The PDK used here is IHP SG13G2 with a modified .lib file: the timing, capacitance and power values were changed, while the .lef, .gds and wire RC files are unchanged. All results below are for the modified .lib, and differ from what the original PDK gives.

## src/rtl/tx_dump_fifo.sv

```systemverilog
// +----------------------------------------------------------------------------+
// | Module : tx_dump_fifo                                                      |
// | Desc   : Queues register-dump words from the core and hands them one at a |
// |          time to the UART transmitter; flags words lost to a full queue.  |
// |          Define TX_DUMP_FIFO_STATS_EN to add drop_cnt / max_count.         |
// | Rev    : 1.0 - initial release                                             |
// +----------------------------------------------------------------------------+
`default_nettype none

module tx_dump_fifo #(
  parameter  int WIDTH = 20,
  parameter  int DEPTH = 8,
  localparam int CNT_W = $clog2(DEPTH) + 1
) (
  input  logic             clock,
  input  logic             reset,
  input  logic             in_valid,
  input  logic [WIDTH-1:0] in_data,
  input  logic             tx_ready,
  output logic             tx_isNew,
  output logic [WIDTH-1:0] tx_message,
  output logic [CNT_W-1:0] count,
  output logic             full,
  output logic             empty,
  output logic             overflow
`ifdef TX_DUMP_FIFO_STATS_EN
  ,
  output logic [7:0]       drop_cnt,
  output logic [CNT_W-1:0] max_count
`endif
);

  localparam int               PTR_W    = $clog2(DEPTH);
  localparam logic [CNT_W-1:0] FULL_CNT = CNT_W'(DEPTH);

  typedef enum logic [1:0] {
    IDLE      = 2'd0,
    SEND      = 2'd1,
    WAIT_BUSY = 2'd2,
    WAIT_DONE = 2'd3
  } state_t;

  state_t           state_q, state_d;
  logic [1:0]       guard_q, guard_d;
  logic [PTR_W-1:0] wr_ptr_q, wr_ptr_d;
  logic [PTR_W-1:0] rd_ptr_q, rd_ptr_d;
  logic [CNT_W-1:0] count_q, count_d;
  logic             full_q, full_d;
  logic             empty_q, empty_d;
  logic             overflow_q, overflow_d;
  logic             tx_isnew_q, tx_isnew_d;
  logic [WIDTH-1:0] tx_message_q, tx_message_d;
  logic [WIDTH-1:0] mem_q [DEPTH];

  logic pop;
  logic push;
  logic drop;

  // A pop frees a slot on the same edge, so a push into a full queue still lands.
  assign pop  = (state_q == IDLE) && !empty_q && tx_ready;
  assign push = in_valid && (!full_q || pop);
  assign drop = in_valid && full_q && !pop;

  always_comb begin
    state_d      = state_q;
    guard_d      = guard_q;
    wr_ptr_d     = wr_ptr_q;
    rd_ptr_d     = rd_ptr_q;
    tx_message_d = tx_message_q;

    case (state_q)
      IDLE: begin
        if (pop) state_d = SEND;
      end
      SEND: begin
        state_d = WAIT_BUSY;
        guard_d = 2'd0;
      end
      WAIT_BUSY: begin
        // A transmitter that never drops ready is assumed to have taken the word.
        if (!tx_ready)            state_d = WAIT_DONE;
        else if (guard_q == 2'd3) state_d = IDLE;
        else                      guard_d = guard_q + 2'd1;
      end
      WAIT_DONE: begin
        if (tx_ready) state_d = IDLE;
      end
      default: state_d = IDLE;
    endcase

    if (pop) begin
      rd_ptr_d     = rd_ptr_q + PTR_W'(1);
      tx_message_d = mem_q[rd_ptr_q];
    end
    if (push) wr_ptr_d = wr_ptr_q + PTR_W'(1);

    count_d    = count_q + CNT_W'(push) - CNT_W'(pop);
    full_d     = (count_d == FULL_CNT);
    empty_d    = (count_d == '0);
    overflow_d = overflow_q | drop;
    tx_isnew_d = (state_d == SEND);
  end

  always_ff @(posedge clock) begin
    if (reset) begin
      state_q      <= IDLE;
      guard_q      <= 2'd0;
      wr_ptr_q     <= '0;
      rd_ptr_q     <= '0;
      count_q      <= '0;
      full_q       <= 1'b0;
      empty_q      <= 1'b1;
      overflow_q   <= 1'b0;
      tx_isnew_q   <= 1'b0;
      tx_message_q <= '0;
    end else begin
      state_q      <= state_d;
      guard_q      <= guard_d;
      wr_ptr_q     <= wr_ptr_d;
      rd_ptr_q     <= rd_ptr_d;
      count_q      <= count_d;
      full_q       <= full_d;
      empty_q      <= empty_d;
      overflow_q   <= overflow_d;
      tx_isnew_q   <= tx_isnew_d;
      tx_message_q <= tx_message_d;
    end
  end

  always_ff @(posedge clock) begin
    if (push && !reset) mem_q[wr_ptr_q] <= in_data;
  end

  assign tx_isNew   = tx_isnew_q;
  assign tx_message = tx_message_q;
  assign count      = count_q;
  assign full       = full_q;
  assign empty      = empty_q;
  assign overflow   = overflow_q;

`ifdef TX_DUMP_FIFO_STATS_EN
  logic [7:0]       drop_cnt_q, drop_cnt_d;
  logic [CNT_W-1:0] max_count_q, max_count_d;

  always_comb begin
    drop_cnt_d  = drop_cnt_q;
    if (drop && (drop_cnt_q != 8'hFF)) drop_cnt_d = drop_cnt_q + 8'd1;
    max_count_d = (count_d > max_count_q) ? count_d : max_count_q;
  end

  always_ff @(posedge clock) begin
    if (reset) begin
      drop_cnt_q  <= 8'd0;
      max_count_q <= '0;
    end else begin
      drop_cnt_q  <= drop_cnt_d;
      max_count_q <= max_count_d;
    end
  end

  assign drop_cnt  = drop_cnt_q;
  assign max_count = max_count_q;
`else
  // Statistics are not built; the sticky overflow flag is the only drop indication.
`endif

endmodule

`default_nettype wire
```

## config.mk

```make
export PLATFORM = ihp-sg13g2
export DESIGN_NAME = tx_dump_fifo
export DESIGN_NICKNAME = d
export VERILOG_FILES = /design/src/rtl/tx_dump_fifo.sv
export SDC_FILE = /design/constraint.sdc
export NUM_CORES = 1
export LEC_CHECK = 0
export ABC_AREA = 1
export BUFFER_PORTS_ARGS = -buffer_cell sg13g2_buf_2
export CAP_MARGIN = 5
export CORE_ASPECT_RATIO = 0.75
export CORE_MARGIN = 20
export CORE_UTILIZATION = 54
export CTS_CLUSTER_SIZE = 7
export DETAILED_ROUTE_END_ITERATION = 10
export LIB_FILES = /design/modified/sg13g2_stdcell_typ_1p20V_25C.lib
export PLACE_DENSITY_LB_ADDON = 0.25
export SYNTH_ARGS = -nofsm -noshare
export SYNTH_HDL_FRONTEND = slang
export SYNTH_SLANG_ARGS = --single-unit
```

## constraint.sdc

```tcl
create_clock -name clock -period 1.4 [get_ports clock]
set_input_delay 0.07 -clock clock [delete_from_list [all_inputs] [get_ports clock]]
set_output_delay 0.07 -clock clock [all_outputs]
set_load 0.05 [all_outputs]
```

## ihp-sg13g2_excerpts/config.mk

```make
# Some lines of ihp-sg13g2/config.mk
# A value set with ?= is a default, which the design's own settings replace.
export DONT_USE_CELLS += \
sg13g2_lgcp_1 \
sg13g2_sighold \
sg13g2_slgcp_1 \
sg13g2_dfrbp_2
export IO_PLACER_V ?= Metal2
export IO_PLACER_H ?= Metal3
export CORE_MARGIN ?= 17.5
export PLACE_DENSITY ?= 0.65
export MIN_ROUTING_LAYER    ?= Metal2
export MAX_ROUTING_LAYER    ?= Metal5
```

## ihp-sg13g2_excerpts/tech.lef

```lef
# Some lines of ihp-sg13g2/lef/sg13g2_tech.lef
LAYER Metal2
  TYPE ROUTING ;
  DIRECTION VERTICAL ;
  PITCH 0.48 ;
  WIDTH 0.20 ;
END Metal2
LAYER Metal3
  TYPE ROUTING ;
  DIRECTION HORIZONTAL ;
  PITCH 0.42 ;
  WIDTH 0.20 ;
END Metal3
LAYER Metal4
  TYPE ROUTING ;
  DIRECTION VERTICAL ;
  PITCH 0.48 ;
  WIDTH 0.20 ;
END Metal4
LAYER Metal5
  TYPE ROUTING ;
  DIRECTION HORIZONTAL ;
  PITCH 0.42 ;
  WIDTH 0.20 ;
END Metal5
# Some lines of ihp-sg13g2/lef/sg13g2_stdcell.lef
SITE CoreSite
  CLASS CORE ;
  SIZE 0.48 BY 3.78 ;
END CoreSite
```

## ihp-sg13g2_excerpts/setRC.tcl

```tcl
# Some lines of ihp-sg13g2/setRC.tcl
# Resistance in kohm and capacitance in pF, per um of wire. Final timing uses extracted values instead.
set_layer_rc -layer Metal2 -resistance 2.53519E-03 -capacitance 1.69121E-04
set_layer_rc -layer Metal3 -resistance 1.54329E-03 -capacitance 1.82832E-04
set_layer_rc -layer Metal4 -resistance 6.31424E-04 -capacitance 1.66454E-04
set_layer_rc -layer Metal5 -resistance 6.84051E-04 -capacitance 8.57431E-05
set_wire_rc -signal -resistance 2.07259E-03 -capacitance 1.73072E-04
set_wire_rc -clock -resistance 2.48603E-03 -capacitance 1.44812E-04
```

## ihp-sg13g2_excerpts/modified/cells.lib

```liberty
/* modified .lib: these are not the original PDK's values */
/* Excerpt of the modified library that the flow read. It holds, for a selection of cell families,
   the type with the most instances after synthesis of run 1. It also covers part of the worst setup
   path after synthesis of run 1. Some of that path's arcs have their delay table, with only the
   index points near the path's slews and loads. Where several tables fit an arc's edges, the
   slowest sets its delay; tables that set no delay on this path are left out. Further tables are
   examples, with their first few index points only. Other cells, attributes and tables are omitted.
   */
/* /design/modified/sg13g2_stdcell_typ_1p20V_25C.lib (modified) */
library (sg13g2_stdcell_typ_1p20V_25C) {
  delay_model : table_lookup;
  capacitive_load_unit (1,pf);
  leakage_power_unit : "1pW";
  time_unit : "1ns";
  voltage_unit : "1V";
  nom_voltage : 1.2;
  power_lut_template (POWER_7x7ds1) {
    variable_1 : input_transition_time;
    variable_2 : total_output_net_capacitance;
  }
  lu_table_template (TIMING_DELAY_7x7ds1) {
    variable_1 : input_net_transition;
    variable_2 : total_output_net_capacitance;
  }
  power_lut_template (passive_POWER_7x1ds1) {
    variable_1 : input_transition_time;
  }
  cell (sg13g2_a21oi_1) {
    area : 9.072;
    cell_leakage_power : 59.528;
    pin (Y) {
      direction : "output";
      function : "!((A1*A2)+B1)";
      timing () {
        related_pin : "B1";
        timing_sense : negative_unate;
        timing_type : combinational;
        when : "(A1 * !A2)";
        cell_fall (TIMING_DELAY_7x7ds1) {
          index_1 ("0.0186, 0.0966, 0.174");
          index_2 ("0.001, 0.0234");
          values ( \
            "0.021148, 0.0706354", \
            "0.0418461, 0.114497", \
            "0.0528603, 0.147268" \
          );
        }
      }
      internal_power () {
        related_pin : "B1";
        rise_power (POWER_7x7ds1) {
          index_1 ("0.0186, 0.0966");
          index_2 ("0.001, 0.0234");
          values ( \
            "0.00330717, 0.00396702", \
            "0.00321951, 0.00360002" \
          );
        }
      }
    }
    pin (A1) {
      direction : "input";
      capacitance : 0.00304406;
    }
    pin (A2) {
      direction : "input";
      capacitance : 0.00307998;
    }
    pin (B1) {
      direction : "input";
      capacitance : 0.00290707;
    }
  }
  cell (sg13g2_and3_1) {
    area : 12.7008;
    cell_leakage_power : 99.7302;
    pin (X) {
      direction : "output";
      function : "(A*B*C)";
      timing () {
        related_pin : "A";
        timing_sense : positive_unate;
        timing_type : combinational;
        cell_rise (TIMING_DELAY_7x7ds1) {
          index_1 ("0.0186, 0.0966, 0.174");
          index_2 ("0.001, 0.0234");
          values ( \
            "0.115073, 0.21185", \
            "0.155776, 0.253207", \
            "0.185407, 0.284803" \
          );
        }
      }
    }
    pin (A) {
      direction : "input";
      capacitance : 0.00316965;
    }
    pin (B) {
      direction : "input";
      capacitance : 0.00314301;
    }
    pin (C) {
      direction : "input";
      capacitance : 0.0031531;
    }
  }
  cell (sg13g2_buf_1) {
    area : 7.2576;
    cell_leakage_power : 87.1504;
    pin (X) {
      direction : "output";
      function : "A";
    }
    pin (A) {
      direction : "input";
      capacitance : 0.002535;
    }
  }
  cell (sg13g2_buf_4) {
    area : 14.5152;
    pin (X) {
      direction : "output";
      function : "A";
      timing () {
        related_pin : "A";
        timing_sense : positive_unate;
        timing_type : combinational;
        cell_fall (TIMING_DELAY_7x7ds1) {
          index_1 ("0.0186, 0.0966");
          index_2 ("0.001, 0.0936");
          values ( \
            "0.057449, 0.116514", \
            "0.0918575, 0.151851" \
          );
        }
      }
    }
    pin (A) {
      direction : "input";
      capacitance : 0.00414641;
    }
  }
  cell (sg13g2_dfrbpq_1) {
    area : 48.9888;
    cell_leakage_power : 219.522;
    pin (Q) {
      direction : "output";
      function : "IQ";
      timing () {
        related_pin : "CLK";
        timing_sense : non_unate;
        timing_type : rising_edge;
        cell_fall (TIMING_DELAY_7x7ds1) {
          index_1 ("0.0186, 0.0966");
          index_2 ("0.0234, 0.039, 0.0648");
          values ( \
            "0.211209, 0.246168, 0.303868", \
            "0.249322, 0.284419, 0.342088" \
          );
        }
      }
    }
    pin (CLK) {
      direction : "input";
      capacitance : 0.00357289;
      internal_power () {
        rise_power (passive_POWER_7x1ds1) {
          index_1 ("0.0186, 0.0966, 0.174");
          values ( \
            "0.0133666, 0.0128992, 0.0129311" \
          );
        }
      }
    }
    pin (D) {
      direction : "input";
      capacitance : 0.00183131;
    }
    pin (RESET_B) {
      direction : "input";
      capacitance : 0.00656179;
    }
    ff (IQ,IQN) {
      clear : "RESET_B'";
      clocked_on : "CLK";
      next_state : "D";
    }
  }
  cell (sg13g2_inv_1) {
    area : 5.4432;
    cell_leakage_power : 31.5016;
    pin (Y) {
      direction : "output";
      function : "!(A)";
    }
    pin (A) {
      direction : "input";
      capacitance : 0.00430117;
    }
  }
  cell (sg13g2_inv_4) {
    area : 10.8864;
    pin (Y) {
      direction : "output";
      function : "!(A)";
      timing () {
        related_pin : "A";
        timing_sense : negative_unate;
        timing_type : combinational;
        cell_rise (TIMING_DELAY_7x7ds1) {
          index_1 ("0.0186, 0.0966, 0.174");
          index_2 ("0.001, 0.0936");
          values ( \
            "0.0207204, 0.104668", \
            "0.0385218, 0.157262", \
            "0.0470839, 0.198822" \
          );
        }
      }
    }
    pin (A) {
      direction : "input";
      capacitance : 0.0168317;
    }
  }
  cell (sg13g2_nand2_1) {
    area : 7.2576;
    cell_leakage_power : 34.9356;
    pin (Y) {
      direction : "output";
      function : "!(A*B)";
    }
    pin (A) {
      direction : "input";
      capacitance : 0.00279935;
    }
    pin (B) {
      direction : "input";
      capacitance : 0.00288878;
    }
  }
  cell (sg13g2_nand2_2) {
    area : 10.8864;
    pin (Y) {
      direction : "output";
      function : "!(A*B)";
      timing () {
        related_pin : "A";
        timing_sense : negative_unate;
        timing_type : combinational;
        cell_fall (TIMING_DELAY_7x7ds1) {
          index_1 ("0.0186, 0.0966, 0.174");
          index_2 ("0.001, 0.0468");
          values ( \
            "0.0313677, 0.14519", \
            "0.0549905, 0.19197", \
            "0.0683191, 0.232603" \
          );
        }
      }
    }
    pin (A) {
      direction : "input";
      capacitance : 0.00542387;
    }
    pin (B) {
      direction : "input";
      capacitance : 0.00554174;
    }
  }
  cell (sg13g2_nor2_1) {
    area : 7.2576;
    cell_leakage_power : 58.8757;
    pin (Y) {
      direction : "output";
      function : "!(A+B)";
    }
    pin (A) {
      direction : "input";
      capacitance : 0.00301027;
    }
    pin (B) {
      direction : "input";
      capacitance : 0.00288987;
    }
  }
  cell (sg13g2_nor2_2) {
    area : 10.8864;
    pin (Y) {
      direction : "output";
      function : "!(A+B)";
      timing () {
        related_pin : "B";
        timing_sense : negative_unate;
        timing_type : combinational;
        cell_rise (TIMING_DELAY_7x7ds1) {
          index_1 ("0.0186, 0.0966, 0.174, 0.3294, 0.6408");
          index_2 ("0.001, 0.0234, 0.039");
          values ( \
            "0.0329246, 0.105276, 0.153673", \
            "0.05468, 0.141237, 0.190721", \
            "0.0658748, 0.17131, 0.225171", \
            "0.0813999, 0.217297, 0.282688", \
            "0.101783, 0.282511, 0.367739" \
          );
        }
      }
    }
    pin (A) {
      direction : "input";
      capacitance : 0.00574529;
    }
    pin (B) {
      direction : "input";
      capacitance : 0.00554828;
    }
  }
  cell (sg13g2_o21ai_1) {
    area : 9.072;
    cell_leakage_power : 77.2504;
    pin (Y) {
      direction : "output";
      function : "!((A1+A2)*B1)";
      timing () {
        related_pin : "A1";
        timing_sense : negative_unate;
        timing_type : combinational;
        cell_rise (TIMING_DELAY_7x7ds1) {
          index_1 ("0.0186, 0.0966");
          index_2 ("0.001, 0.0234");
          values ( \
            "0.0895676, 0.29966", \
            "0.127767, 0.343083" \
          );
        }
      }
      internal_power () {
        related_pin : "B1";
        rise_power (POWER_7x7ds1) {
          index_1 ("0.0186, 0.0966, 0.174");
          index_2 ("0.001, 0.0234, 0.039");
          values ( \
            "0.00182971, 0.00238457, 0.00237633", \
            "0.00166401, 0.00212956, 0.00217166", \
            "0.00182421, 0.00197327, 0.00212059" \
          );
        }
      }
    }
    pin (A1) {
      direction : "input";
      capacitance : 0.00468645;
    }
    pin (A2) {
      direction : "input";
      capacitance : 0.00464343;
    }
    pin (B1) {
      direction : "input";
      capacitance : 0.00446139;
    }
  }
  cell (sg13g2_or2_1) {
    area : 9.072;
    cell_leakage_power : 52.8517;
    pin (X) {
      direction : "output";
      function : "(A+B)";
      timing () {
        related_pin : "A";
        timing_sense : positive_unate;
        timing_type : combinational;
        cell_rise (TIMING_DELAY_7x7ds1) {
          index_1 ("0.0186, 0.0966");
          index_2 ("0.001, 0.0234");
          values ( \
            "0.0620034, 0.134575", \
            "0.102883, 0.176031" \
          );
        }
      }
    }
    pin (A) {
      direction : "input";
      capacitance : 0.00249344;
    }
    pin (B) {
      direction : "input";
      capacitance : 0.00232009;
    }
  }
  cell (sg13g2_tiehi) {
    area : 7.2576;
    cell_leakage_power : 48.1949;
    pin (L_HI) {
      direction : "output";
      function : "1";
    }
  }
  cell (sg13g2_xnor2_1) {
    area : 14.5152;
    cell_leakage_power : 85.6975;
    pin (Y) {
      direction : "output";
      function : "!(A^B)";
      timing () {
        related_pin : "A";
        timing_sense : non_unate;
        timing_type : combinational;
        cell_rise (TIMING_DELAY_7x7ds1) {
          index_1 ("0.0186, 0.0966, 0.174");
          index_2 ("0.001, 0.0234, 0.039");
          values ( \
            "0.0571159, 0.195736, 0.290164", \
            "0.0860347, 0.229512, 0.324323", \
            "0.104, 0.258685, 0.354315" \
          );
        }
      }
    }
    pin (A) {
      direction : "input";
      capacitance : 0.00770185;
    }
    pin (B) {
      direction : "input";
      capacitance : 0.00697098;
    }
  }
}
```

Results with the modified .lib:
Word-level counts from Yosys, hierarchy flattened. Memory sizes are Yosys's and may differ from the RTL's. A register that Yosys moved wholly into a read port is not among the register bits. Index checks and enable logic that the tools add are counted. W data, S select, Z words.

Bits in registers: 18. Memory bits (writable): 160. Input port bits: 24. Logic and storage cells: 49. Memories kept: 1.

Memory list: mem_q (depth 8, width 20, read ports 1, clocked after memory_dff 1, write ports 1, line 53) `logic [WIDTH-1:0] mem_q [DEPTH];`.

$add $sub $neg: 5. Equality and inequality tests: 8. Mux-type cells: 10. Bitwise gates (word level): 1. Reduce and logical (&&, ||, !) cells: 15.

Operator list (count): $mux W2 (6); $pmux W2 S4 (1); $add A3 B1 Y3 const B (2); $eq A2 B2 Y1 const B (3); $logic_and A1 B1 Y1 (6); $add A4 B1 Y4 (1); $eq A2 B1 Y1 const B (2); $eq A4 B4 Y1 const B (1); $logic_not A1 Y1 (4); $logic_not A4 Y1 (1); $ne A2 B2 Y1 const B (2); $pmux W2 S2 (1); $sub A4 B1 Y4 (1); $reduce_and A3 Y1 (1); $add A2 B1 Y2 const B (1); $logic_not A2 Y1 (1); $mux W1 (2); $reduce_bool A2 Y1 (1); $logic_or A1 B1 Y1 (1); $or A1 B1 Y1 (1).

Longest topological paths before layout. Gate-level depths: netlist of run 1.

Word-level depth: 8. Gate-level depth with buffers: 15. Depth with buffers taken out: 13.

Worst setup path after synthesis of run 1. No wires, ideal clock.

Kind: register to register. From: register empty_q (netlist: empty). To: memory mem_q[2][8]. Setup time: 0.124 ns. Arrival time: 1.389 ns. Required time: 1.276 ns. Slack: -0.113 ns. Stages on the path, launching flop included: 15. Period minus slack after synthesis: 1.513 ns. Cell sequence: dfrbpq_1 -> nor2_2 -> nand2_2 -> buf_4 -> inv_4 -> nor2_2 -> nor2_2 -> inv_2 -> nor2_2 -> nand2_2 -> nor2b_2 -> nand2_2 -> buf_4 -> nor2_1 -> a21oi_1.

Cells in the longest elaborated chain, start to end: 8.

Ends and longest elaborated chain: start: declaration (line 49) `logic empty_q, empty_d;`; start signal: assignment (line 123) `empty_q <= empty_d;`; $logic_not A1 Y1 (line 60) `assign pop = (state_q == IDLE) && !empty_q && tx_ready;`; $logic_and A1 B1 Y1 (2 in series) (line 60); $logic_or A1 B1 Y1 (line 61) `assign push = in_valid && (!full_q || pop);`; $logic_and A1 B1 Y1 (line 61); $logic_and A1 B1 Y1 (line 131) `if (push && !reset) mem_q[wr_ptr_q] <= in_data;`; $mux W1 (line 131); $mux W1 (not written as such) (line 131); end: declaration (line 53).

Every way passes these cells.

Worst setup path in the final report of run 1.
From: register state_q[1]. To: memory mem_q[2][3].

Cells in the longest elaborated chain, start to end: 8.

Ends and longest elaborated chain: start: declaration (line 43) `state_t state_q, state_d;`; start signal: assignment (line 117) `state_q <= state_d;`; $logic_not A2 Y1 (line 60); $logic_and A1 B1 Y1 (2 in series) (line 60); $logic_or A1 B1 Y1 (line 61); $logic_and A1 B1 Y1 (line 61); $logic_and A1 B1 Y1 (line 131); $mux W1 (line 131); $mux W1 (not written as such) (line 131).

Every way passes these cells.

Use of the excerpt's cells after synthesis of run 1.
Instances and area: dfrbpq_1 (count 198, area 9699.8 µm²); a21oi_1 (count 174, area 1578.5 µm²); nand2_1 (count 154, area 1117.7 µm²); o21ai_1 (count 131, area 1188.4 µm²); inv_1 (count 113, area 615.1 µm²); nor2_1 (count 66, area 479.0 µm²); buf_1 (count 41, area 297.6 µm²); nor2_2 (count 33, area 359.3 µm²); buf_4 (count 9, area 130.6 µm²); nand2_2 (count 4, area 43.5 µm²); xnor2_1 (count 2, area 29.0 µm²); and3_1 (count 1, area 12.7 µm²); inv_4 (count 1, area 10.9 µm²); or2_1 (count 1, area 9.1 µm²); tiehi (count 1, area 7.3 µm²); types not in the excerpt (10) (count 107, area 1053.7 µm²); all cells (count 1036, area 16632.2 µm²).

Cell delays on the worst setup path before layout of run 1. No wires, ideal clock.

Kind: register to register. Clock arrival at the launching flip-flop: 0.0000 ns.

Arc by arc: dfrbpq_1 (pins CLK->Q, edges rise->fall, input transition 0.0000 ns, load capacitance 0.0554 pF, cell delay 0.2737 ns); nor2_2 (pins B->Y, edges fall->rise, input transition 0.1757 ns, load capacitance 0.0150 pF, cell delay 0.1322 ns); nand2_2 (pins B->Y, edges rise->fall, input transition 0.1107 ns, load capacitance 0.0040 pF, cell delay 0.0761 ns); buf_4 (pins A->X, edges fall->fall, input transition 0.0414 ns, load capacitance 0.0354 pF, cell delay 0.0895 ns); inv_4 (pins A->Y, edges fall->rise, input transition 0.0386 ns, load capacitance 0.0201 pF, cell delay 0.0445 ns); nor2_2 (pins B->Y, edges rise->fall, input transition 0.0390 ns, load capacitance 0.0085 pF, cell delay 0.0379 ns); nor2_2 (pins B->Y, edges fall->rise, input transition 0.0399 ns, load capacitance 0.0214 pF, cell delay 0.1083 ns); inv_2 (pins A->Y, edges rise->fall, input transition 0.1134 ns, load capacitance 0.0082 pF, cell delay 0.0621 ns); nor2_2 (pins B->Y, edges fall->rise, input transition 0.0428 ns, load capacitance 0.0197 pF, cell delay 0.1036 ns); nand2_2 (pins A->Y, edges rise->fall, input transition 0.1074 ns, load capacitance 0.0098 pF, cell delay 0.0839 ns); nor2b_2 (pins A->Y, edges fall->rise, input transition 0.0635 ns, load capacitance 0.0110 pF, cell delay 0.0787 ns); nand2_2 (pins A->Y, edges rise->fall, input transition 0.0745 ns, load capacitance 0.0159 pF, cell delay 0.0907 ns); buf_4 (pins A->X, edges fall->fall, input transition 0.0758 ns, load capacitance 0.0514 pF, cell delay 0.1152 ns); nor2_1 (pins B->Y, edges fall->rise, input transition 0.0499 ns, load capacitance 0.0030 pF, cell delay 0.0602 ns); a21oi_1 (pins B1->Y, edges rise->fall, input transition 0.0524 ns, load capacitance 0.0018 pF, cell delay 0.0324 ns).

Arrival time: 1.3889 ns. Required time: 1.2763 ns. Slack: -0.1125 ns.

Results with the modified .lib:
==> results of run 1 <==
[final cells by class]
| cell class | instances | share of cell area (%) |
|---|---|---|
| tie | 198 | 6.286 |
| clock buffer | 56 | 6.993 |
| multi-input combinational | 650 | 26.12 |
| inverter | 116 | 2.802 |
| sequential | 198 | 42.47 |
| timing repair buffer | 240 | 15.33 |
[cell families after synthesis]
| group | Yosys count | synth area share (%) |
|---|---|---|
| simple gates | 320 | 15.51 |
| other cells | 1 | 0.04364 |
| buf+inv | 187 | 7.571 |
| flops | 198 | 58.32 |
| compound gates | 328 | 18.38 |
| xor+xnor | 2 | 0.1745 |
[how the worst max path moves through the flow]
stage	cells after the start	startpoint	slack (ns)	end
floorplan	14	empty	-0.04	mem_q[2][8]
finish	15	state_q[1]	-0.15	mem_q[2][3]
global route	15	state_q[0]	-0.24	mem_q[2][1]
global placement	7	state_q[0]	0.01	tx_message[6]
detailed placement	11	state_q[0]	-0.05	mem_q[4][5]
CTS	11	empty	-0.05	mem_q[3][13]
[critical path, stage by stage, from the launching register on]
cell      delay (ns)
dfrbpq_2        0.19
nor2_2          0.07
nand2_2         0.10
inv_4           0.05
nor2_2          0.04
nor2_2          0.09
inv_2           0.07
nor2_2          0.13
buf_1           0.10
nand2_2         0.07
nor2b_2         0.10
nand2_2         0.11
buf_8           0.12
buf_16          0.08
nor2_2          0.06
a21oi_1         0.05
[registers in the layout, indices dropped and copies added, names as in the netlist]
signal / flops
rd_ptr_q: 3
overflow: 1
wr_ptr_q: 3
guard_q: 2
state_q: 2
mem_q: 160
tx_isNew: 1
full: 1
tx_message: 20
count: 4
empty: 1
[layer usage]
metal	routed length, microns	share of wire, %	global-route usage, %
Metal4	1590	4.3	0
Metal5	21	0.057	0
Metal3	17210	46	17.10
Metal2	18330	49	22.19
[power groups by stage]
stage	Combinational [mW]	Clock, mW	Sequential, mW
finish	3.70	6.56	12.1
global route	4.01	6.82	12.2
CTS	3.36	6.56	12.0
detailed placement	3.19	0	12.1
global placement	3.08	0	12.1
floorplan	2.00	0	12.2
[per-stage QoR]
| step | hold WS, ns | utilization (%) | total power, mW | TNS (ns) |
|---|---|---|---|---|
| after global routing | 0.02151 | 76.73 | 22.98 | -22.35 |
| after floorplan | 0.1750 | - | 14.24 | -1.048 |
| final | 0.02663 | 76.73 | 22.34 | -10.66 |
| after CTS | 0.02813 | 72.73 | 21.94 | -0.8767 |
| after detailed placement | 0.2796 | 64.47 | 15.28 | -0.4364 |
| after global placement | 0.2760 | 64.47 | 15.14 | 0 |
[synth_stat cells, drive strengths merged, types with 3 or more instances]
master and number:
dfrbpq 198, a21oi 174, nand2 158, o21ai 131
inv 116, nor2 99, buf 71, nand3 49
a22oi 12, a221oi 11, nor3 5, nand2b 3
nor2b 3
[repair_timing]
action                                  CTS  global route
hold buffers                             23             0
endpoints found under the setup margin   73           178
setup buffers                            16            22
resized for setup                        52           145
pin swaps                                13            14
endpoints found under the hold margin    81             0
==> results.md, run 1 <==
* Ys flop type: dfrbpq_1
* CTS tree: built
* Overall Global Routing Usage at between 9 and 10%
* Critical path fanouts, max at 8
* Total gr overflow at 0
* First-pass GRT wire length at 52680 microns
* Initial cell density of the core at 55.83%
* DIE AREA at around 0.047 sq mm
* Num CTS Buffers at 49
* Sequential element share of the synthesized area at 58.32%
* Post-Place Cells at 1342
* Final setup violation count at between 100 and 150
* Final Cycle Share at 110.7%
* Multi-input gate area at 0.005971 sq mm
* Tapcell Cnt at 0
* Post-Syn Area per Cell at ~16 sq um
* Sequential Power Share at a little over half
* Worst Tran Pin Value at 0.2511 ns
* Non-filler cells, final at around 1500
* Detail Placement HPWL at 24970 microns
* Unique masters post-synth at 25
* Routability congestion estimate at 0.4737
* Commonest non-fill, non-tap cell in the layout: tiehi
* Min-delay src: in_data[6]
* Worst EP required at 1.63 ns
* Via count at 8253
* Critical Path Source Type: flop
* Synth top area cells: dfrbpq_1 (58%), a21oi_1 (9.5%), o21ai_1 (7.1%)
* Hold Path Class: in2reg
* Largest net degree at the start of global routing at 17
* Internal power at 17.67 mW
* Antenna-violating nets left at 0
* Wire per inst at 25.48 microns
* Max rail drop VDD at 24740 uV
* Crit end category: flop
* Worst Skew at 0.009665 ns
* Yosys top cell area share at 58.32%
* # diodes at 0
* Worst r2r path cells at 15
* DR pass1 iterations at 5
* Syn. warnings at 1
* Mapped Area at 0.01663 sq mm
* Most frequent cells in the layout: tiehi (198), dfrbpq_1 (193), a21oi_1 (154), nand2_1 (140), o21ai_1 (131)
* Register Area at slightly below 0.01 sq mm
* Total Wirelength at 37160 microns
* Status: finished, violations left
* Clock transition at the registers of the reported paths at 0.03 ns
* Static leakage power at 458.0 nW
* Share of layout cells above drive strength 1 at 21.74%
* Placed cell areas at 0.01921 sq mm
* WHS Endpoint: mem_q[7][6]
* Slew Viols, Final at 0
* Sw Share at 20.88%
* Clock root buffer: buf_8
* Logic pwr share at 16.6%
* Max Fclk at about 650 MHz
* Critical Path AT at 1.78 ns
* RSZ-0062 raised after global routing: yes
* Vias in the first global route at about 8000
* Hold Vio Cnt, Final at 0
* H-Tree Level Count at 5
* Worst R2R Setup Slack at -0.15 ns
* Worst hold path depth at 3
* Max cap viols at 0
* R2R Path End: mem_q[2][3]
* Die W at 242.7 microns
* Violated checks: fanout limit, setup timing
* Post-route cell area at 0.02286 sq mm
* Setup ws final at -0.1500 ns
* Syn Inst Count at 1036
* Min cycle time layout at approximately 1.5 ns
* P&R area growth vs syn at 37.44%
* R2R Path Start: state_q[1]
* Vias per Instance at ~5.7
* DRC at 0
* Synthesis-stage register bit count at 198
* Io pins at 52
* Buffers on Ports at 51
* Pre-CTS setup slack at -0.04712 ns
* Max-fanout violation count at 1
* Die Y at ~190 microns
* Clock Sinks at 198
* Initial antenna violation count at 0
* Number of fill cells at 1158
* Slew margin rel. at 89.99%
* Power Dens Cells at 977.2 mW/mm^2
* Final nets at between 1000 and 1500
* DR iter-0 viols at 489
* Critical path type: reg2reg
* Worst-Skew Late Latency at 0.36 ns
* Longest Clk Path Bufs at 3
* Switch Pwr at 4.663 mW
* Core outline area at 0.02979 sq mm
* Clock power share at 29.4%
* Yosys top cell by area: dfrbpq_1
* Row cnt at 39
Note: power is estimated with default switching activity, not from simulation.
==> run 2, diff against run 1 <==
CAP_MARGIN = 20   (was 5)
CORE_UTILIZATION = 60   (was 54)
clock period = 1.75 ns   (was 1.4 ns; I/O delays follow)
Results with the modified .lib:
==> run 2 against run 1 <==
Net effect: the run ends with fanout limit unresolved; die area down 8.2%; largest cell class unchanged; clock skew down 0.0019 ns; critical path depth down 4; routed wire length down 11%; combinational power down 31%; critical endpoint is now mem_q[4][9]; first-iteration DRC count down 8.2%; flip-flop and latch count unchanged; clock power down 20%; utilization up 0.66 points; count of clock-buffer cells in the layout down 1; critical path type unchanged.
==> results.md, run 2 (synthesis gave the netlist of run 1 again) <==
* Status: finished, violations left (unchanged)
* Violated checks: fanout limit (was fanout limit, setup timing)
* DR pass1 iterations at 5 (unchanged)
* Hold Path Class: in2reg (unchanged)
* R2R Path Start: state_q[0] (was state_q[1])
* Worst hold path depth at 3 (unchanged)
* Final setup violation count at 0 (was 140)
* WHS Endpoint: tx_message[17] (was mem_q[7][6])
* Worst Path Buf+Inv at 4 (was 5)
* Worst EP required at 1.96 ns (was 1.63 ns)
* DIE AREA at 0.04278 sq mm (was 0.04659 sq mm)
* Min-delay src: reset (was in_data[6])
* Post-Place Cells at 1320 (was 1342)
* Number of fill cells at 1087 (was 1158)
* Tapcell Cnt at 0 (unchanged)
* Hold Vio Cnt, Final at 0 (unchanged)
* Initial cell density of the core at 61.94% (was 55.83%)
* Clock transition at the registers of the reported paths at 0.03 ns (about the same)
* Buffers on Ports at 51 (unchanged)
* Antenna-violating nets left at 0 (unchanged)
* Multi-input gate area at 0.005674 sq mm (was 0.005971 sq mm)
* Routability congestion estimate at 0.4815 (was 0.4737)
* Crit end category: flop (unchanged)
* Die W at 232.3 microns (was 242.7 microns)
* Post-route cell area at 0.02078 sq mm (was 0.02286 sq mm)
* Worst path max stage delay at 0.19 ns (about the same)
* Clock Sinks at 198 (unchanged)
* CP max stage cell: dfrbpq_1 (was dfrbpq_2)
* Family with the most delay on the worst path: simple AND/OR/NAND/NOR gates (unchanged)
* Critical Path Source Type: flop (unchanged)
* Power, Total at 17.38 mW (was 22.34 mW)
* Max reg flops at 160 (unchanged)
* Slew Viols, Final at 0 (unchanged)
* Worst Tran Pin Value at 0.2828 ns (was 0.2511 ns)
* Die Y at 184.2 microns (was 192.0 microns)
* Row cnt at 37 (was 39)
* Power Dens Cells at 836.3 mW/mm^2 (was 977.2 mW/mm^2)
* Slew margin rel. at 88.72% (was 89.99%)
* Crit path from: state_q[0] (was state_q[1])
* Worst-Skew Late Latency at 0.36 ns (about the same)
* R2R Path End: mem_q[4][9] (was mem_q[2][3])
* Final Cycle Share at 95.09% (was 110.7%)
* Most used cell, CP: nor2_2 (unchanged)
* First-pass GRT wire length at 52240 microns (was 52680 microns)
* Final nets at 1426 (was 1477)
* Overall Global Routing Usage at 10.38% (was 9.697%)
* Via count at 7742 (was 8253)
* Pre-CTS setup slack at 0.06058 ns (was -0.04712 ns)
* Longest Clk Path Bufs at 3 (unchanged)
* Initial antenna violation count at 0 (unchanged)
* P&R area growth vs syn at 24.95% (was 37.44%)
* Biggest register: mem_q (unchanged)
* Worst-path cell chain: nor2_2, nand2_2, inv_4, nor2_2, nor2_2, inv_2, nor2_2, nand3_1, buf_2, buf_1, o21ai_1 (was nor2_2, nand2_2, inv_4, nor2_2, nor2_2, inv_2, nor2_2, buf_1, nand2_2, nor2b_2, nand2_2, buf_8, buf_16, nor2_2, a21oi_1)
* Core outline area at 0.02685 sq mm (was 0.02979 sq mm)
* Worst r2r path cells at 11 (was 15)
* Critical path type: reg2reg (unchanged)
* Largest net degree at the start of global routing at 17 (unchanged)
* Total negative slack at 0 ns (was -10.66 ns)
* Setup ws final at 0.08590 ns (was -0.1500 ns)
* Num CTS Buffers at 49 (unchanged)
* Total gr overflow at 0 (unchanged)
* Static leakage power at 371.9 nW (was 458.0 nW)
* Vias per Instance at 5.506 (was 5.660)
* Clock root buffer: buf_8 (unchanged)
* Max rail drop VDD at 17430 uV (was 24740 uV)
* Critical Path AT at 1.87 ns (was 1.78 ns)
* # diodes at 0 (unchanged)
* Io pins at 52 (unchanged)
* Worst Skew at 0.007745 ns (was 0.009665 ns)
* DRC at 0 (unchanged)
* Most frequent cells in the layout: dfrbpq_1 (198), tiehi (198), a21oi_1 (174), nand2_1 (153), o21ai_1 (131) (was tiehi (198), dfrbpq_1 (193), a21oi_1 (154), nand2_1 (140), o21ai_1 (131))
* Detail Placement HPWL at 24280 microns (was 24970 microns)
* Max cap viols at 0 (unchanged)
* Wire per inst at 23.57 microns (was 25.48 microns)
* Vias in the first global route at 7835 (was 7900)
* DR iter-0 viols at 449 (was 489)
* CTS tree: built (unchanged)
* Placed cell areas at 0.01874 sq mm (was 0.01921 sq mm)
* Max-fanout violation count at 1 (unchanged)
* Worst R2R Setup Slack at 0.09 ns (was -0.15 ns)
* H-Tree Level Count at 5 (unchanged)
* Register Area at 0.009700 sq mm (was 0.009709 sq mm)
* Share of layout cells above drive strength 1 at 11.95% (was 21.74%)
* Critical path fanouts, max at 8 (unchanged)
* Min cycle time layout at 1.664 ns (was 1.550 ns)
* Max Fclk at 600.9 MHz (was 645.2 MHz)
* Total Wirelength at 33130 microns (was 37160 microns)
* Non-filler cells, final at 1406 (was 1458)
[run 2: cell type report]
class                   instances  area share (%)
clock buffers                  55           7.657
inverters                     116           3.082
multi-input cells             650           27.30
flip-flops and latches        198           46.67
tie cells                     198           6.915
repair buffers                189           8.373
[run 2: report_power, final]
group	switching, mW	internal (mW)
clock network	1.58	3.64
logic	1.53	1.03
registers	0.427	9.18
total	3.53	13.8
[run 2: worst max-delay path by stage]
| stage | endpoint | slack, ns | cells after the start |
|---|---|---|---|
| 5_1_grt | mem_q[6][4] | -0.02 | 14 |
| 2_1_floorplan | mem_q[2][8] | 0.24 | 14 |
| 3_5_place_dp | mem_q[0][16] | 0.06 | 13 |
| 6_report | mem_q[4][9] | 0.09 | 11 |
| 3_3_place_gp | mem_q[0][15] | 0.12 | 13 |
| 4_1_cts | mem_q[0][16] | 0.05 | 11 |
[run 2: per-stage QoR]
| step | hold WS [ns] | util [%] |
|---|---|---|
| final | 0.2652 | 77.39 |
| after CTS | 0.2458 | 77.13 |
| after global routing | 0.2535 | 77.39 |
| after detailed placement | 0.2906 | 69.80 |
| after global placement | 0.2862 | 69.80 |
| after floorplan | 0.1925 | - |
[run 2: per-layer routing]
metal / wire [microns] / GRT usage, % / up-vias
Metal5: 1 / 0 / -
Metal4: 1036 / 0.01037 / 2
Metal3: 15860 / 18.03 / 199
Metal2: 16240 / 24.17 / 3435
Metal1: - / - / 4106
[run 2: repair_timing]
action                     4_1_cts  5_1_grt
setup buffers                    0        8
setup endpoints to repair        0       51
resized for setup                0        4
hold endpoints to repair        81        0
hold buffers                    23        0
[run 2: worst min-delay path, cell delays in order]
cell and delay, ns:
dlygate4sd3_1 0.32, buf_2 0.13, a21oi_1 0.05
==> run 3, diff against run 2 <==
PLACE_DENSITY = 0.93   (was not set)
PLACE_DENSITY_LB_ADDON = not set   (was 0.25)
Results with the modified .lib:
==> run 3 against run 2 <==
Net effect: the flow finishes with violations (fanout limit, setup timing); combinational power rose by 11%; clock skew rose by 0.0043 ns; power rose by 2.8%; cell count rose by 1.1%; die area did not move; routed wire length rose by 31%; fmax fell by 10%; first-iteration DRC count rose by 100%; register-to-register slack got worse by 0.19 ns; critical path depth rose by 1; cell area rose by 1.1%; critical path type unchanged; largest power group unchanged.
==> results.md, run 3 (synthesis gave the netlist of run 1 again) <==
* Min cycle time layout at 1.851 ns (was 1.664 ns)
* Clock Sinks at 198 (unchanged)
* Longest Clk Path Bufs at 3 (unchanged)
* Routability congestion estimate at 0.4842 (was 0.4815)
* Critical Path Source Type: flop (unchanged)
* Most used cell, CP: nor2_2 (unchanged)
* Critical Path AT at 1.99 ns (was 1.87 ns)
* Max reg flops at 160 (unchanged)
* Final nets at 1442 (was 1426)
* CTS tree: built (unchanged)
* Power Dens Cells at 850.3 mW/mm^2 (was 836.3 mW/mm^2)
* Critical path type: reg2reg (unchanged)
* Post-route cell area at 0.02101 sq mm (was 0.02078 sq mm)
* Pre-CTS setup slack at 0.008964 ns (was 0.06058 ns)
* Non-filler cells, final at 1422 (was 1406)
* DR iter-0 viols at 901 (was 449)
* Max rail drop VDD at 18060 uV (was 17430 uV)
* Total Wirelength at 43490 microns (was 33130 microns)
* Via count at 9248 (was 7742)
* Worst path max stage delay at 0.29 ns (was 0.19 ns)
* Clock root buffer: buf_8 (unchanged)
* Die W at 232.3 microns (unchanged)
* Static leakage power at 393.3 nW (was 371.9 nW)
* Initial cell density of the core at 61.94% (unchanged)
* Placed cell areas at 0.01877 sq mm (was 0.01874 sq mm)
* Slew margin rel. at 86.28% (was 88.72%)
* Largest net degree at the start of global routing at 17 (unchanged)
* Wire per inst at 30.58 microns (was 23.57 microns)
* Biggest register: mem_q (unchanged)
* Slew Viols, Final at 0 (unchanged)
* Hold Vio Cnt, Final at 0 (unchanged)
* Critical path fanouts, max at 6 (was 8)
* Fin util at 78.24% (was 77.39%)
* Post-Place Cells at 1323 (was 1320)
* Num CTS Buffers at 49 (unchanged)
* Worst-Skew Late Latency at 0.37 ns (was 0.36 ns)
* P&R area growth vs syn at 26.31% (was 24.95%)
* Setup ws final at -0.1006 ns (was 0.08590 ns)
* Final Cycle Share at 105.7% (was 95.09%)
* H-Tree Level Count at 5 (unchanged)
* Clock transition at the registers of the reported paths at 0.03 ns (about the same)
* Tapcell Cnt at 0 (unchanged)
* Worst Tran Pin Value at 0.3441 ns (was 0.2828 ns)
* Detail Placement HPWL at 25350 microns (was 24280 microns)
* Buffers on Ports at 51 (unchanged)
* Vias per Instance at 6.504 (was 5.506)
* Io pins at 52 (unchanged)
* Antenna-violating nets left at 0 (unchanged)
* Vias in the first global route at 8658 (was 7835)
* First-pass GRT wire length at 62070 microns (was 52240 microns)
* Worst EP required at 1.89 ns (was 1.96 ns)
* DIE AREA at 0.04278 sq mm (unchanged)
* Status: finished, violations left (unchanged)
* Overall Global Routing Usage at 12.51% (was 10.38%)
* Most frequent cells in the layout: dfrbpq_1 (198), tiehi (198), a21oi_1 (174), nand2_1 (153), o21ai_1 (131) (unchanged)
* Number of fill cells at 898 (was 1087)
* Worst R2R Setup Slack at -0.10 ns (was 0.09 ns)
* DR pass1 iterations at 5 (unchanged)
* # diodes at 0 (unchanged)
* Die Y at 184.2 microns (unchanged)
* CP max stage cell: o21ai_1 (was dfrbpq_1)
* Max cap viols at 0 (unchanged)
* Worst-path cell chain: nor2_2, nand2_2, inv_4, nor2_2, nor2_2, inv_2, nor2_2, buf_1, nand3_1, buf_4, buf_4, o21ai_1 (was nor2_2, nand2_2, inv_4, nor2_2, nor2_2, inv_2, nor2_2, nand3_1, buf_2, buf_1, o21ai_1)
* Total gr overflow at 0 (unchanged)
* Worst Skew at 0.01206 ns (was 0.007745 ns)
* Share of layout cells above drive strength 1 at 13.36% (was 11.95%)
* DRC at 0 (unchanged)
* Max-fanout violation count at 1 (unchanged)
* Violated checks: fanout limit, setup timing (was fanout limit)
* Hold Path Class: in2reg (unchanged)
* Final setup violation count at 5 (was 0)
* Crit end category: flop (unchanged)
* Row cnt at 37 (unchanged)
* Core outline area at 0.02685 sq mm (unchanged)
* Max Fclk at 540.4 MHz (was 600.9 MHz)
* Initial antenna violation count at 0 (unchanged)
## run 3: cell types whose count changed in the layout (fill, tap and decap cells not counted), sizes merged
cell and change:
buf +16
## run 3: final timing paths
path                     from            to  cells after the start
setup / recovery   state_q[0]  mem_q[1][17]                     12
hold / removal    in_data[19]  mem_q[2][19]                      4
setup reg to reg   state_q[0]  mem_q[1][17]                     12
hold reg to reg    guard_q[1]    guard_q[1]                      2
## run 3: power breakdown
part / internal, mW / switching, mW / total (mW)
registers: 9.18 / 0.516 / 9.70
clock network: 3.64 / 1.69 / 5.34
logic: 1.06 / 1.77 / 2.83
## run 3: repair_timing
| item | in CTS | in global routing |
|---|---|---|
| setup buffers | 0 | 22 |
| endpoints found under the hold margin | 77 | 0 |
| setup endpoints to repair | 0 | 98 |
| resized for setup | 0 | 31 |
| hold buffers | 23 | 0 |
## run 3: through the flow
step | TNS, ns | power, mW | hold slack [ns]
3_5_place_dp | 0 | 12.16 | 0.2899
6_report | -0.2310 | 17.86 | 0.2778
4_1_cts | 0 | 17.47 | 0.2628
5_1_grt | -3.416 | 18.27 | 0.2589
3_3_place_gp | 0 | 11.99 | 0.2850
2_1_floorplan | 0 | 11.38 | 0.1925
## run 3: layout make-up
type                            count  area [sq um]  area share [%]
Multi-Input combinational cell    650          5688           27.07
Clock buffer                       55          1591           7.574
Sequential cell                   198          9700           46.17
Inverter                          116         640.5           3.049
Timing Repair Buffer              205          1952           9.293
Tie cell                          198          1437           6.840
## run 3: worst max-delay path: cells and delay by family (launching register included)
| kind | cells | cell delay (ns) |
|---|---|---|
| buffers and inverters | 5 | 0.47 |
| AO/OA/AOI/OAI | 1 | 0.29 |
| flip-flops | 1 | 0.20 |
| AND/OR/NAND/NOR | 6 | 0.68 |
## run 3: metal layers
| metal | vias to the layer above | routed length [microns] | global-route usage [%] |
|---|---|---|---|
| Metal5 | - | 192 | 0 |
| Metal4 | 33 | 5527 | 1.472 |
| Metal3 | 811 | 18440 | 19.61 |
| Metal2 | 4261 | 19330 | 30.45 |
| Metal1 | 4143 | - | - |
